## src/rtl/butterfly_pkg.sv

```systemverilog
// ---------------------------------------------------------------------------
// butterfly_pkg
// Shared types and constants for the butterfly operand sequencer.
//   drv_state_t   : sequencer states, one per ReadyIn window
//   HOLD_MIN      : shortest legal handshake level hold, in cycles
//   CALC_MIN      : shortest legal calc extension after B and A
//   phase_length(): number of cycles a state is held for a given HOLD/CALC
// ---------------------------------------------------------------------------
package butterfly_pkg;

  localparam int HOLD_MIN = 2;
  localparam int CALC_MIN = 4;

  typedef enum logic [3:0] {
    ST_IDLE,
    ST_W_LO,
    ST_W_HI,
    ST_B_LO,
    ST_B_HI,
    ST_A_LO,
    ST_A_HI,
    ST_Y_LO,
    ST_Z_HI,
    ST_Z_LO,
    ST_DONE
  } drv_state_t;

  // IDLE has no length: it is left on start, not on a timer expiry.
  function automatic int phase_length(drv_state_t s, int hold, int calc);
    int len;
    len = 0;
    case (s)
      ST_W_LO, ST_W_HI, ST_B_LO, ST_A_LO,
      ST_Y_LO, ST_Z_HI, ST_Z_LO:          len = hold;
      ST_B_HI, ST_A_HI:                   len = hold + calc;
      ST_DONE:                            len = 1;
      default:                            len = 0;
    endcase
    return len;
  endfunction

endpackage

```

## src/rtl/butterfly_driver_if.sv

```systemverilog
// ---------------------------------------------------------------------------
// butterfly_driver_if
// Bundles the host-side request, the operand/result buses and the captured
// results of the butterfly operand sequencer.
//   start            : one-cycle transaction request
//   w_in, b_in, a_in : operands, latched when start is accepted
//   result           : display bus coming back from the butterfly
//   ReadyIn          : handshake level toward the butterfly controller
//   data_out         : operand bus toward the butterfly
//   busy, done       : transaction status
//   re_y .. im_z     : captured results
// master = host/test source side, slave = butterfly_driver side.
// ---------------------------------------------------------------------------
interface butterfly_driver_if #(
  parameter int DW = 8
);

  logic          start;
  logic [DW-1:0] w_in;
  logic [DW-1:0] b_in;
  logic [DW-1:0] a_in;
  logic [DW-1:0] result;
  logic          ReadyIn;
  logic [DW-1:0] data_out;
  logic          busy;
  logic          done;
  logic [DW-1:0] re_y;
  logic [DW-1:0] im_y;
  logic [DW-1:0] re_z;
  logic [DW-1:0] im_z;

  modport master (
    output start, w_in, b_in, a_in, result,
    input  ReadyIn, data_out, busy, done, re_y, im_y, re_z, im_z
  );

  modport slave (
    input  start, w_in, b_in, a_in, result,
    output ReadyIn, data_out, busy, done, re_y, im_y, re_z, im_z
  );

endinterface

```

## src/rtl/phase_timer.sv

```systemverilog
// ---------------------------------------------------------------------------
// phase_timer
// Down-counter that measures how long the sequencer stays in a state.
//   Clock  : rising-edge clock
//   nReset : asynchronous active-low reset, count returns to 0
//   load   : reload the count with length (asserted on state entry)
//   length : number of cycles of the state being entered
//   last   : high during the final cycle of the phase (count == 1)
// ---------------------------------------------------------------------------
module phase_timer #(
  parameter int W = 3
) (
  input  logic         Clock,
  input  logic         nReset,
  input  logic         load,
  input  logic [W-1:0] length,
  output logic         last
);

  logic [W-1:0] count;

  // The count parks at 0 once it runs out so an unloaded timer never
  // produces a spurious last flag.
  always_ff @(posedge Clock or negedge nReset) begin
    if (!nReset) begin
      count <= '0;
    end else if (load) begin
      count <= length;
    end else if (count != '0) begin
      count <= count - 1'b1;
    end
  end

  assign last = (count == W'(1));

endmodule

```

## src/rtl/butterfly_driver.sv

```systemverilog
// ---------------------------------------------------------------------------
// butterfly_driver
// Operand sequencer for the FFT butterfly. One accepted start walks the
// butterfly controller through W, B and A on a shared operand bus using the
// ReadyIn level handshake, waits out the calc phases, then steps the
// controller through its four display phases, capturing ReY, ImY, ReZ and
// ImZ from the result bus.
//   Clock   : rising-edge clock
//   nReset  : asynchronous active-low reset
//   bus     : butterfly_driver_if slave modport (start, operands, result,
//             ReadyIn, data_out, busy, done, captured results)
// Parameters: DW word width, HOLD cycles per handshake level, CALC extra
// high-level cycles after B and A.
// ---------------------------------------------------------------------------
module butterfly_driver
  import butterfly_pkg::*;
#(
  parameter int DW   = 8,
  parameter int HOLD = 2,
  parameter int CALC = 4
) (
  input  logic             Clock,
  input  logic             nReset,
  butterfly_driver_if.slave bus
);

  localparam int TW = $clog2(HOLD + CALC + 1);

  if (HOLD < HOLD_MIN) begin : g_hold_too_short
    $error("butterfly_driver: HOLD=%0d is below the minimum of %0d", HOLD, HOLD_MIN);
  end

  if (CALC < CALC_MIN) begin : g_calc_too_short
    $error("butterfly_driver: CALC=%0d is below the minimum of %0d", CALC, CALC_MIN);
  end

  drv_state_t    state;
  drv_state_t    next_state;
  logic          accept;
  logic          timer_load;
  logic [TW-1:0] timer_len;
  logic          timer_last;

  logic [DW-1:0] w_q;
  logic [DW-1:0] b_q;
  logic [DW-1:0] a_q;
  logic [DW-1:0] re_y_q;
  logic [DW-1:0] im_y_q;
  logic [DW-1:0] re_z_q;
  logic [DW-1:0] im_z_q;

  logic          ready_o;
  logic [DW-1:0] data_o;
  logic          busy_o;
  logic          done_o;

  assign accept = (state == ST_IDLE) && bus.start;

  // State register.
  always_ff @(posedge Clock or negedge nReset) begin
    if (!nReset) begin
      state <= ST_IDLE;
    end else begin
      state <= next_state;
    end
  end

  // Next-state logic: every timed state advances on the timer's last cycle;
  // DONE lasts exactly one cycle and start is only looked at in IDLE.
  always_comb begin
    next_state = state;
    case (state)
      ST_IDLE: if (bus.start)  next_state = ST_W_LO;
      ST_W_LO: if (timer_last) next_state = ST_W_HI;
      ST_W_HI: if (timer_last) next_state = ST_B_LO;
      ST_B_LO: if (timer_last) next_state = ST_B_HI;
      ST_B_HI: if (timer_last) next_state = ST_A_LO;
      ST_A_LO: if (timer_last) next_state = ST_A_HI;
      ST_A_HI: if (timer_last) next_state = ST_Y_LO;
      ST_Y_LO: if (timer_last) next_state = ST_Z_HI;
      ST_Z_HI: if (timer_last) next_state = ST_Z_LO;
      ST_Z_LO: if (timer_last) next_state = ST_DONE;
      ST_DONE:                 next_state = ST_IDLE;
      default:                 next_state = ST_IDLE;
    endcase
  end

  // The timer is reloaded with the length of the state being entered on the
  // same edge that enters it, so its count is already valid in the first
  // cycle of the new state.
  assign timer_load = (next_state != state);
  assign timer_len  = TW'(phase_length(next_state, HOLD, CALC));

  phase_timer #(
    .W (TW)
  ) u_phase_timer (
    .Clock  (Clock),
    .nReset (nReset),
    .load   (timer_load),
    .length (timer_len),
    .last   (timer_last)
  );

  // Operands are held locally so the host may change its inputs as soon as
  // start has been accepted.
  always_ff @(posedge Clock or negedge nReset) begin
    if (!nReset) begin
      w_q <= '0;
      b_q <= '0;
      a_q <= '0;
    end else if (accept) begin
      w_q <= bus.w_in;
      b_q <= bus.b_in;
      a_q <= bus.a_in;
    end
  end

  // Each result is taken on the last cycle of its window, when the
  // controller has been in the matching display state for at least a cycle.
  always_ff @(posedge Clock or negedge nReset) begin
    if (!nReset) begin
      re_y_q <= '0;
      im_y_q <= '0;
      re_z_q <= '0;
      im_z_q <= '0;
    end else if (timer_last) begin
      case (state)
        ST_A_HI: re_y_q <= bus.result;
        ST_Y_LO: im_y_q <= bus.result;
        ST_Z_HI: re_z_q <= bus.result;
        ST_Z_LO: im_z_q <= bus.result;
        default: ;
      endcase
    end
  end

  // Outputs follow the state alone. data_out carries the same operand for
  // both the low and the high window so the receiver's store strobe always
  // sees a settled word.
  always_comb begin
    ready_o = 1'b1;
    data_o  = '0;
    busy_o  = 1'b1;
    done_o  = 1'b0;
    case (state)
      ST_IDLE: busy_o = 1'b0;
      ST_W_LO: begin ready_o = 1'b0; data_o = w_q; end
      ST_W_HI: data_o = w_q;
      ST_B_LO: begin ready_o = 1'b0; data_o = b_q; end
      ST_B_HI: data_o = b_q;
      ST_A_LO: begin ready_o = 1'b0; data_o = a_q; end
      ST_A_HI: data_o = a_q;
      ST_Y_LO: ready_o = 1'b0;
      ST_Z_HI: ;
      ST_Z_LO: ready_o = 1'b0;
      ST_DONE: begin busy_o = 1'b0; done_o = 1'b1; end
      default: busy_o = 1'b0;
    endcase
  end

  assign bus.ReadyIn  = ready_o;
  assign bus.data_out = data_o;
  assign bus.busy     = busy_o;
  assign bus.done     = done_o;
  assign bus.re_y     = re_y_q;
  assign bus.im_y     = im_y_q;
  assign bus.re_z     = re_z_q;
  assign bus.im_z     = im_z_q;

endmodule

```

## src/flat_wrapper.sv

```systemverilog
// flat-port wrapper written by rule: the top's interface ports become plain ports
module butterfly_driver_flat import butterfly_pkg::*;
#(
  parameter int DW   = 8,
  parameter int HOLD = 2,
  parameter int CALC = 4
)
  (Clock, nReset, bus_start, bus_w_in, bus_b_in, bus_a_in, bus_result, bus_ReadyIn, bus_data_out, bus_busy, bus_done, bus_re_y, bus_im_y, bus_re_z, bus_im_z);
  butterfly_driver_if #(.DW(DW)) bus_i ();
  input  logic Clock;
  input  logic nReset;
  input wire logic [$bits(bus_i.start)-1:0] bus_start;
  input wire logic [$bits(bus_i.w_in)-1:0] bus_w_in;
  input wire logic [$bits(bus_i.b_in)-1:0] bus_b_in;
  input wire logic [$bits(bus_i.a_in)-1:0] bus_a_in;
  input wire logic [$bits(bus_i.result)-1:0] bus_result;
  output wire logic [$bits(bus_i.ReadyIn)-1:0] bus_ReadyIn;
  output wire logic [$bits(bus_i.data_out)-1:0] bus_data_out;
  output wire logic [$bits(bus_i.busy)-1:0] bus_busy;
  output wire logic [$bits(bus_i.done)-1:0] bus_done;
  output wire logic [$bits(bus_i.re_y)-1:0] bus_re_y;
  output wire logic [$bits(bus_i.im_y)-1:0] bus_im_y;
  output wire logic [$bits(bus_i.re_z)-1:0] bus_re_z;
  output wire logic [$bits(bus_i.im_z)-1:0] bus_im_z;
  assign bus_i.start = bus_start;
  assign bus_i.w_in = bus_w_in;
  assign bus_i.b_in = bus_b_in;
  assign bus_i.a_in = bus_a_in;
  assign bus_i.result = bus_result;
  assign bus_ReadyIn = bus_i.ReadyIn;
  assign bus_data_out = bus_i.data_out;
  assign bus_busy = bus_i.busy;
  assign bus_done = bus_i.done;
  assign bus_re_y = bus_i.re_y;
  assign bus_im_y = bus_i.im_y;
  assign bus_re_z = bus_i.re_z;
  assign bus_im_z = bus_i.im_z;
  butterfly_driver #(.DW(DW), .HOLD(HOLD), .CALC(CALC)) u_core (.Clock(Clock), .nReset(nReset), .bus(bus_i));
endmodule
```

## config.mk

```make
export PLATFORM = ihp-sg13g2
export DESIGN_NAME = butterfly_driver_flat
export DESIGN_NICKNAME = d
export VERILOG_FILES = /design/src/rtl/butterfly_pkg.sv /design/src/rtl/butterfly_driver_if.sv /design/src/rtl/phase_timer.sv /design/src/rtl/butterfly_driver.sv /design/src/flat_wrapper.sv
export SDC_FILE = /design/constraint.sdc
export NUM_CORES = 1
export LEC_CHECK = 0
export BUFFER_PORTS_ARGS = -buffer_cell sg13g2_buf_2
export CAP_MARGIN = 20
export CORE_UTILIZATION = 40
export DETAILED_ROUTE_END_ITERATION = 16
export PLACE_DENSITY = 0.73
export SETUP_SLACK_MARGIN = 0.5
export SLEW_MARGIN = 0
export SYNTH_ARGS = -nofsm -noshare
export SYNTH_HDL_FRONTEND = slang
export SYNTH_SLANG_ARGS = --single-unit
```

## constraint.sdc

```tcl
create_clock -name Clock -period 1.66 [get_ports Clock]
set_clock_uncertainty 0.2 [all_clocks]
set_input_delay 0.166 -clock Clock [delete_from_list [all_inputs] [get_ports Clock]]
set_output_delay 0.166 -clock Clock [all_outputs]
set_load 0.01 [all_outputs]
```

==> flow_summary.ini, run 1 <==
[outcome]
status = finished with violations
violations = max-fanout violations

[cells_and_area]
num-fill-cells = 593
antenna_cells = 0
synthToLayoutAreaGrowth_pct = 46.4
final_util = 0.607
drive_above_1_share = 0.370
final_area_sq_um = 7470
finalNetCount = 425

[clock_network]
cts_tree = done
clock_latency_ns = 0.33
cts_buffer_depth = 2
clkSlewWorstSetupHoldPaths_ns = 0.03
cts_sinks = 63
root_buffer = buf_4
htree_levels = 4
numCtsBuffers = 17

[timing]
hold_viol = 0
slew_viol_final = 0
fin_crit_ns = 1.53
fmax_mhz = 653
relSlewSlack = 0.898
setup_viol_count_final = 0
rsz0062_at_grt = true
drv_fanout = 1
worstMarginPinSlew_ns = 0.255
setup_tns_ns = 0
fin_crit_sh = 0.923

[global_routing]
grt_max_degree = 17
grt_pass1_vias = 2463
grt_use_metal2 = 0.171
overflow = 0
grt.metal4_usage = 0.000842
grt_use_metal3 = 0.114
busiest_layer = Metal2
antenna_found_initial = 0
grt_usage = 0.0697
grt_pass1_wl_um = 16700

[detailed_routing]
wl_metal2_um = 5640
drc = 0
routedWlPerCell_um = 27.0
metal4_length_um = 190
routed_via_density = 5.60
wirelength_um = 10900
drtIter0Drc = 124
metal3_length_um = 5060
drt_pass1_iterations = 4
vias = 2257
antenna_left = 0

[yosys]
yosysUniqueCellTypes = 31
synth_top_area_share = 0.605
ys_seq_area_frac = 0.605
synth-main-ff-cell = dfrbpq_1
synthCells = 219
synth_fp_nets = 254
ys_seq_elements = 63
synth_top_cell_by_area = dfrbpq_1
ys_warn_count = 1
synth_commonest_cells = dfrbpq_1 (63), mux2_1 (56), o21ai_1 (16), inv_1 (12), a22oi_1 (9)
post_synth.cell_area_avg_sq_um = 23.3
netlist_area_sq_um = 5100
synthTopCellsByArea = dfrbpq_1 (60%), mux2_1 (20%), o21ai_1 (2.8%)
yosys.cell_count.top_type = dfrbpq_1

[min_path]
hold_path.class = flop to flop

[job]
maxCapViolCount = 0

[floorplan]
die_w_um = 148
tapCellCount = 0
core_area_sq_um = 12300
start_util = 0.415
dieArea_sq_um = 21900
die_h_um = 148
boundaryPins = 78
rows = 29

[setup_path]
worstPathArrival_ns = 1.17
path_class = flop to primary output
cp.required_ns = 1.29
critPathLaunchType = flop
cp_max_fo = 7
cp-end-kind = primary output

[place]
gp_congestion = 0.533
portBuffers = 77
place_hpwl_um = 7080
dpl_cell_area_sq_um = 5820

[power_and_ir_drop]
peakVddDrop_uv = 7270
power.leakage_nw = 373
cellPowerDensity_nw_per_um2 = 652
finalPower_mw = 4.87
-- what timing repair did --
action / CTS / global route
gates resized for setup: 43 / 29
endpoints found under the hold margin: 60 / 0
endpoints found under the setup margin: 68 / 78
pin swaps: 13 / 13
hold buffers: 34 / 0
setup buffers: 17 / 11
-- path summary, 6_finish.rpt --
kind / start / to / cells past startpoint / slack (ns)
worst min-delay path: u_core.bus.im_z[2] / u_core.bus.im_z[2] / 1 / 0.12
min in group asynchronous: nReset / u_core.b_q[6] / 2 / 0.26
worst max-delay path: u_core.state[1] / bus_data_out[5] / 7 / 0.13
worst max register to register: u_core.state[2] / u_core.w_q[3] / 10 / 0.21
max in group asynchronous: nReset / u_core.bus.im_z[0] / 4 / 0.54
worst min register to register: u_core.bus.im_z[2] / u_core.bus.im_z[2] / 1 / 0.12
-- cells in the final DEF (no fill, tap or decap), types with 5 or more instances in the layout --
master and n:
buf_2 92, dfrbpq_1 57, mux2_1 56, buf_1 35, dlygate4sd3_1 34, buf_8 29
o21ai_1 16, inv_1 12, a22oi_1 9, nor2_1 7, dfrbpq_2 6, and2_2 5
buf_4 5
-- area by class of cell --
cell class | instances | area, sq um | share of cell area
inverters | 12 | 67.1 | 0.00898
multi-input cells | 130 | 1810 | 0.242
clock inverters | 1 | 5.44 | 0.000729
repair buffers | 166 | 2000 | 0.267
flip-flops and latches | 63 | 3100 | 0.415
clock buffers | 31 | 494 | 0.0661
-- critical path, cell delays in order (launching register included) --
cell	delay [ns]
dfrbpq_2	0.19
buf_8	0.08
nand2b_1	0.08
o21ai_1	0.11
nand2_2	0.09
buf_8	0.09
o21ai_1	0.09
buf_2	0.11
-- metal layers --
| layer | vias to the layer above | part of all wire |
|---|---|---|
| Metal5 | - | 0 |
| Metal4 | 0 | 0.017 |
| Metal3 | 33 | 0.46 |
| Metal2 | 1046 | 0.52 |
| Metal1 | 1178 | - |
-- flip-flops by register name, indices dropped and copies added (netlist names) --
name / cells
u_core.w_q: 8
u_core.b_q: 8
u_core.bus.im_z: 8
u_core.bus.re_z: 8
u_core.a_q: 8
u_core.bus.im_y: 8
u_core.u_phase_timer.count: 3
u_core.state: 4
u_core.bus.re_y: 8
-- report_power, final --
group	internal, mW	switching (mW)
registers	2.51	0.132
logic	0.550	0.413
clock network	0.821	0.440
-- metrics by stage --
step	worst slack (ns)	hold WS (ns)	instances
4_1_cts	0.133	0.120	392
3_3_place_gp	0.280	0.108	309
3_5_place_dp	0.254	0.109	309
5_1_grt	0.0313	0.130	403
6_report	0.128	0.115	403
2_1_floorplan	0.457	0.0630	219
-- logic make-up (layout without fill, tap and decap cells) --
family	Yosys count	count (layout)	share of synthesized area
simple gates	39	39	0.0732
mux	56	56	0.199
flops	63	63	0.605
buf+inv	26	210	0.0498
xor+xnor	4	4	0.0114
compound gates	31	31	0.0618
(Power assumes the default switching activity.)
==> run 2: changes to the inputs <==
--- a/constraint.sdc
+++ b/constraint.sdc
@@ -3,3 +3,3 @@
 set_input_delay 0.166 -clock Clock [delete_from_list [all_inputs] [get_ports Clock]]
 set_output_delay 0.166 -clock Clock [all_outputs]
-set_load 0.01 [all_outputs]
+set_load 0.005 [all_outputs]
==> flow_summary.ini, run 2 (same netlist as run 1, synthesis figures left out) <==
[floorplan]
core_area_sq_um = 12300
tapCellCount = 0
boundaryPins = 78
die_h_um = 148
dieArea_sq_um = 21900
die_w_um = 148
rows = 29
start_util = 0.415

[setup_path]
cpPeakStageDelay_ns = 0.20
cp.required_ns = 1.29
path_class = flop to primary output
critPathLaunchType = flop
path_cells = buf_8, buf_1, nor2_1, and2_2, a22oi_1, o21ai_1, buf_2
crit_slowest_cell = dfrbpq_2
cp_max_fo = 8
worstPathArrival_ns = 1.25
path_delay_family = buffers and inverters
path_buf_inv = 3
cp-end-kind = primary output

[detailed_routing]
drtIter0Drc = 149
drc = 0
drt_pass1_iterations = 4
antenna_left = 0
routedWlPerCell_um = 27.8
metal4_length_um = 261
wl_metal2_um = 5800
wirelength_um = 11100
routed_via_density = 5.64
vias = 2256
metal3_length_um = 5020

[timing]
worstMarginPinSlew_ns = 0.249
setup_ws_ns = 0.0480
slew_viol_final = 0
fmax_mhz = 620
rsz0062_at_grt = true
whs_ns = 0.116
fin_crit_sh = 0.971
setup_viol_count_final = 0
drv_fanout = 1
hold_viol = 0
relSlewSlack = 0.901
fin_crit_ns = 1.61
setup_tns_ns = 0

[power_and_ir_drop]
finalPower_mw = 4.93
cellPowerDensity_nw_per_um2 = 669
peakVddDrop_uv = 9260
p_sw_frac = 0.198
power.leakage_nw = 380
p_sw_mw = 0.977
comb_power_share = 0.209
power_frac_seq = 0.536
pwr-share-clk = 0.256
power.internal_mw = 3.96

[clock_network]
numCtsBuffers = 17
cts_sinks = 63
root_buffer = buf_4
cts_tree = done
clock_latency_ns = 0.33
cts_buffer_depth = 2
clkSlewWorstSetupHoldPaths_ns = 0.03
htree_levels = 4

[job]
maxCapViolCount = 0

[place]
place_hpwl_um = 7330
dp.cells = 308
dpl_cell_area_sq_um = 5810
gp_congestion = 0.529
pre_cts_ws_ns = 0.251
portBuffers = 77

[cells_and_area]
finalNonFillerCells = 400
final_common_cell = buf_2
final_util = 0.599
final_cell_mix = buf_2 (86), mux2_1 (56), dfrbpq_1 (56)
drive_above_1_share = 0.343
antenna_cells = 0
final_area_sq_um = 7370
synthToLayoutAreaGrowth_pct = 44.4
finalNetCount = 422

[global_routing]
grt_pass1_vias = 2368
overflow = 0
grt_usage = 0.0684
grt_max_degree = 17
antenna_found_initial = 0
grt_pass1_wl_um = 16400

[outcome]
violations = max-fanout violations
status = finished with violations

[min_path]
hold_path.class = flop to flop
run 2: final cells by class:
class	instances	area [sq um]
Clock buffer	31	494
Clock inverter	1	5.44
Inverter	12	65.3
Multi-Input combinational cell	130	1810
Fill cell	590	4940
Sequential cell	63	3100
Timing Repair Buffer	163	1900
run 2: final timing paths:
check                              startpoint                  to  slack (ns)  cells past startpoint
max                           u_core.state[2]     bus_data_out[5]        0.05                      7
min                        u_core.bus.im_z[3]  u_core.bus.im_z[3]        0.12                      1
max reg2reg                   u_core.state[1]  u_core.bus.re_z[2]        0.24                      8
min reg2reg                u_core.bus.im_z[3]  u_core.bus.im_z[3]        0.12                      1
max in group asynchronous              nReset  u_core.bus.im_z[6]        0.58                      4
min in group asynchronous              nReset     u_core.state[3]        0.25                      2
run 2: layer usage:
metal   global-route usage  part of all wire
Metal5                   0            0.0019
Metal4                   0             0.024
Metal3               0.112              0.45
Metal2               0.168              0.52
run 2: worst register-to-register path, stage by stage, from the launching register on:
cell	delay, ns
dfrbpq_2	0.20
buf_2	0.09
buf_8	0.08
buf_8	0.07
nor3_2	0.10
buf_1	0.09
buf_2	0.08
and2_2	0.19
mux2_1	0.20
run 2: power by group through the flow:
stage	Combinational (mW)	Sequential (mW)	Clock (mW)
3_5_place_dp	0.688	2.66	0
2_1_floorplan	0.444	2.61	0
6_report	1.03	2.64	1.26
5_1_grt	1.13	2.68	1.36
3_3_place_gp	0.676	2.67	0
4_1_cts	0.822	2.64	1.28
run 2: timing repair:
action                                  CTS  global route
pin swaps                                 7            16
endpoints found under the setup margin   72            73
gates resized for setup                  32            22
hold buffers                             34             0
setup buffers                            10            16
endpoints found under the hold margin    62             0
==> run 3: changes to the inputs <==
CTS_BUF_LIST = sg13g2_buf_4   (was not set)
==> flow_summary.ini, run 3 (same netlist as run 1, synthesis figures left out) <==
[power_and_ir_drop]
power_frac_seq = 0.607
p_sw_mw = 0.891
cellPowerDensity_nw_per_um2 = 610
p_sw_frac = 0.205
comb_power_share = 0.214
power.leakage_nw = 385
power.internal_mw = 3.45
pwr-share-clk = 0.179
peakVddDrop_uv = 6290
finalPower_mw = 4.34

[place]
gp_congestion = 0.529
place_hpwl_um = 7330
portBuffers = 77
pre_cts_ws_ns = 0.251
dp.cells = 308
dpl_cell_area_sq_um = 5810

[timing]
fmax_mhz = 644
fin_crit_sh = 0.935
drv_fanout = 1
relSlewSlack = 0.902
worstMarginPinSlew_ns = 0.247
rsz0062_at_grt = true
fin_crit_ns = 1.55
hold_viol = 0
slew_viol_final = 0
setup_viol_count_final = 0
setup_ws_ns = 0.108
setup_tns_ns = 0

[clock_network]
htree_levels = 4
root_buffer = buf_4
numCtsBuffers = 17
clock_latency_ns = 0.28
cts_tree = done
cts_buffer_depth = 2
cts_sinks = 63
clkSlewWorstSetupHoldPaths_ns = 0.04

[floorplan]
rows = 29
dieArea_sq_um = 21900
tapCellCount = 0
boundaryPins = 78
core_area_sq_um = 12300
die_w_um = 148
start_util = 0.415
die_h_um = 148

[setup_path]
path_cells = buf_8, buf_1, nor2_2, and2_2, a22oi_1, o21ai_1, buf_2
path_buf_inv = 3
worstPathArrival_ns = 1.19
cpPeakStageDelay_ns = 0.20
cp-end-kind = primary output
r2r_start = u_core.state[1]
path_delay_family = buffers and inverters
ff2ff_setup_slack_ns = 0.30
r2r_cells = 7
cp.required_ns = 1.29
r2r_end = u_core.bus.re_z[3]
path_class = flop to primary output
cp_max_fo = 8
critPathLaunchType = flop
crit_slowest_cell = dfrbpq_2

[cells_and_area]
antenna_cells = 0
final_area_sq_um = 7110
finalNetCount = 420
drive_above_1_share = 0.332
final_common_cell = buf_2
final_cell_mix = buf_2 (81), mux2_1 (56), dfrbpq_1 (56)
synthToLayoutAreaGrowth_pct = 39.3
finalNonFillerCells = 398

[detailed_routing]
drc = 0
drt_pass1_iterations = 4
vias = 2234
routedWlPerCell_um = 27.9
drtIter0Drc = 168
antenna_left = 0
routed_via_density = 5.61
wirelength_um = 11100

[min_path]
hold_path.class = input port to asynchronous set/reset pin

[global_routing]
grt_usage = 0.0695
overflow = 0
antenna_found_initial = 0
grt_max_degree = 17
grt_pass1_vias = 2391
grt_pass1_wl_um = 16700

[outcome]
violations = max-fanout violations
status = finished with violations

[job]
maxCapViolCount = 0
run 3: cell types whose count changed in the layout (fill, tap and decap cells not counted), sizes merged:
| cell | delta |
|---|---|
| buf | -16 |
| inv | +14 |
run 3: layer usage:
metal | vias to the layer above | routed length, um | global-route usage
Metal1 | 1175 | - | -
Metal2 | 1007 | 5720 | 0.174
Metal3 | 52 | 5000 | 0.111
Metal5 | - | 0 | 0
Metal4 | 0 | 394 | 0
run 3: layout make-up:
cell class              instances  area [sq um]
clock buffers                  17           247
clock inverters                15          81.6
inverters                      12          67.1
multi-input cells             130          1810
fillers                       616          5200
repair buffers                161          1810
flip-flops and latches         63          3100
run 3: how the worst max path moves through the flow:
stage                          startpoint               to  slack [ns]  cells past startpoint
final                     u_core.state[2]  bus_data_out[5]        0.11                      7
after global routing      u_core.state[2]  bus_data_out[5]       0.005                      6
after CTS                 u_core.state[2]  bus_data_out[0]        0.13                      6
after detailed placement  u_core.state[0]    u_core.w_q[4]        0.25                      5
after global placement    u_core.state[0]    u_core.w_q[4]        0.26                      5
after floorplan           u_core.state[2]    u_core.a_q[0]        0.46                      6
run 3: power by group through the flow:
stage	Sequential (mW)	Combinational [mW]	Clock, mW
5_1_grt	2.66	1.02	0.866
3_3_place_gp	2.67	0.676	0
2_1_floorplan	2.61	0.444	0
4_1_cts	2.64	0.824	0.790
3_5_place_dp	2.66	0.688	0
6_report	2.63	0.927	0.778
run 3: what timing repair did:
action                     in CTS  in global routing
resized for setup              35                 13
hold buffers                   34                  0
setup endpoints to repair      72                 72
hold endpoints to repair       61                  0
setup buffers                  11                 13
pin swaps                       6                 14
run 3: through the flow:
stage                      util  hold WS [ns]
after CTS                 0.562        0.0545
after global routing      0.578        0.0511
after detailed placement  0.472         0.109
final                     0.578        0.0407
after global placement    0.472         0.108
after floorplan               -        0.0630
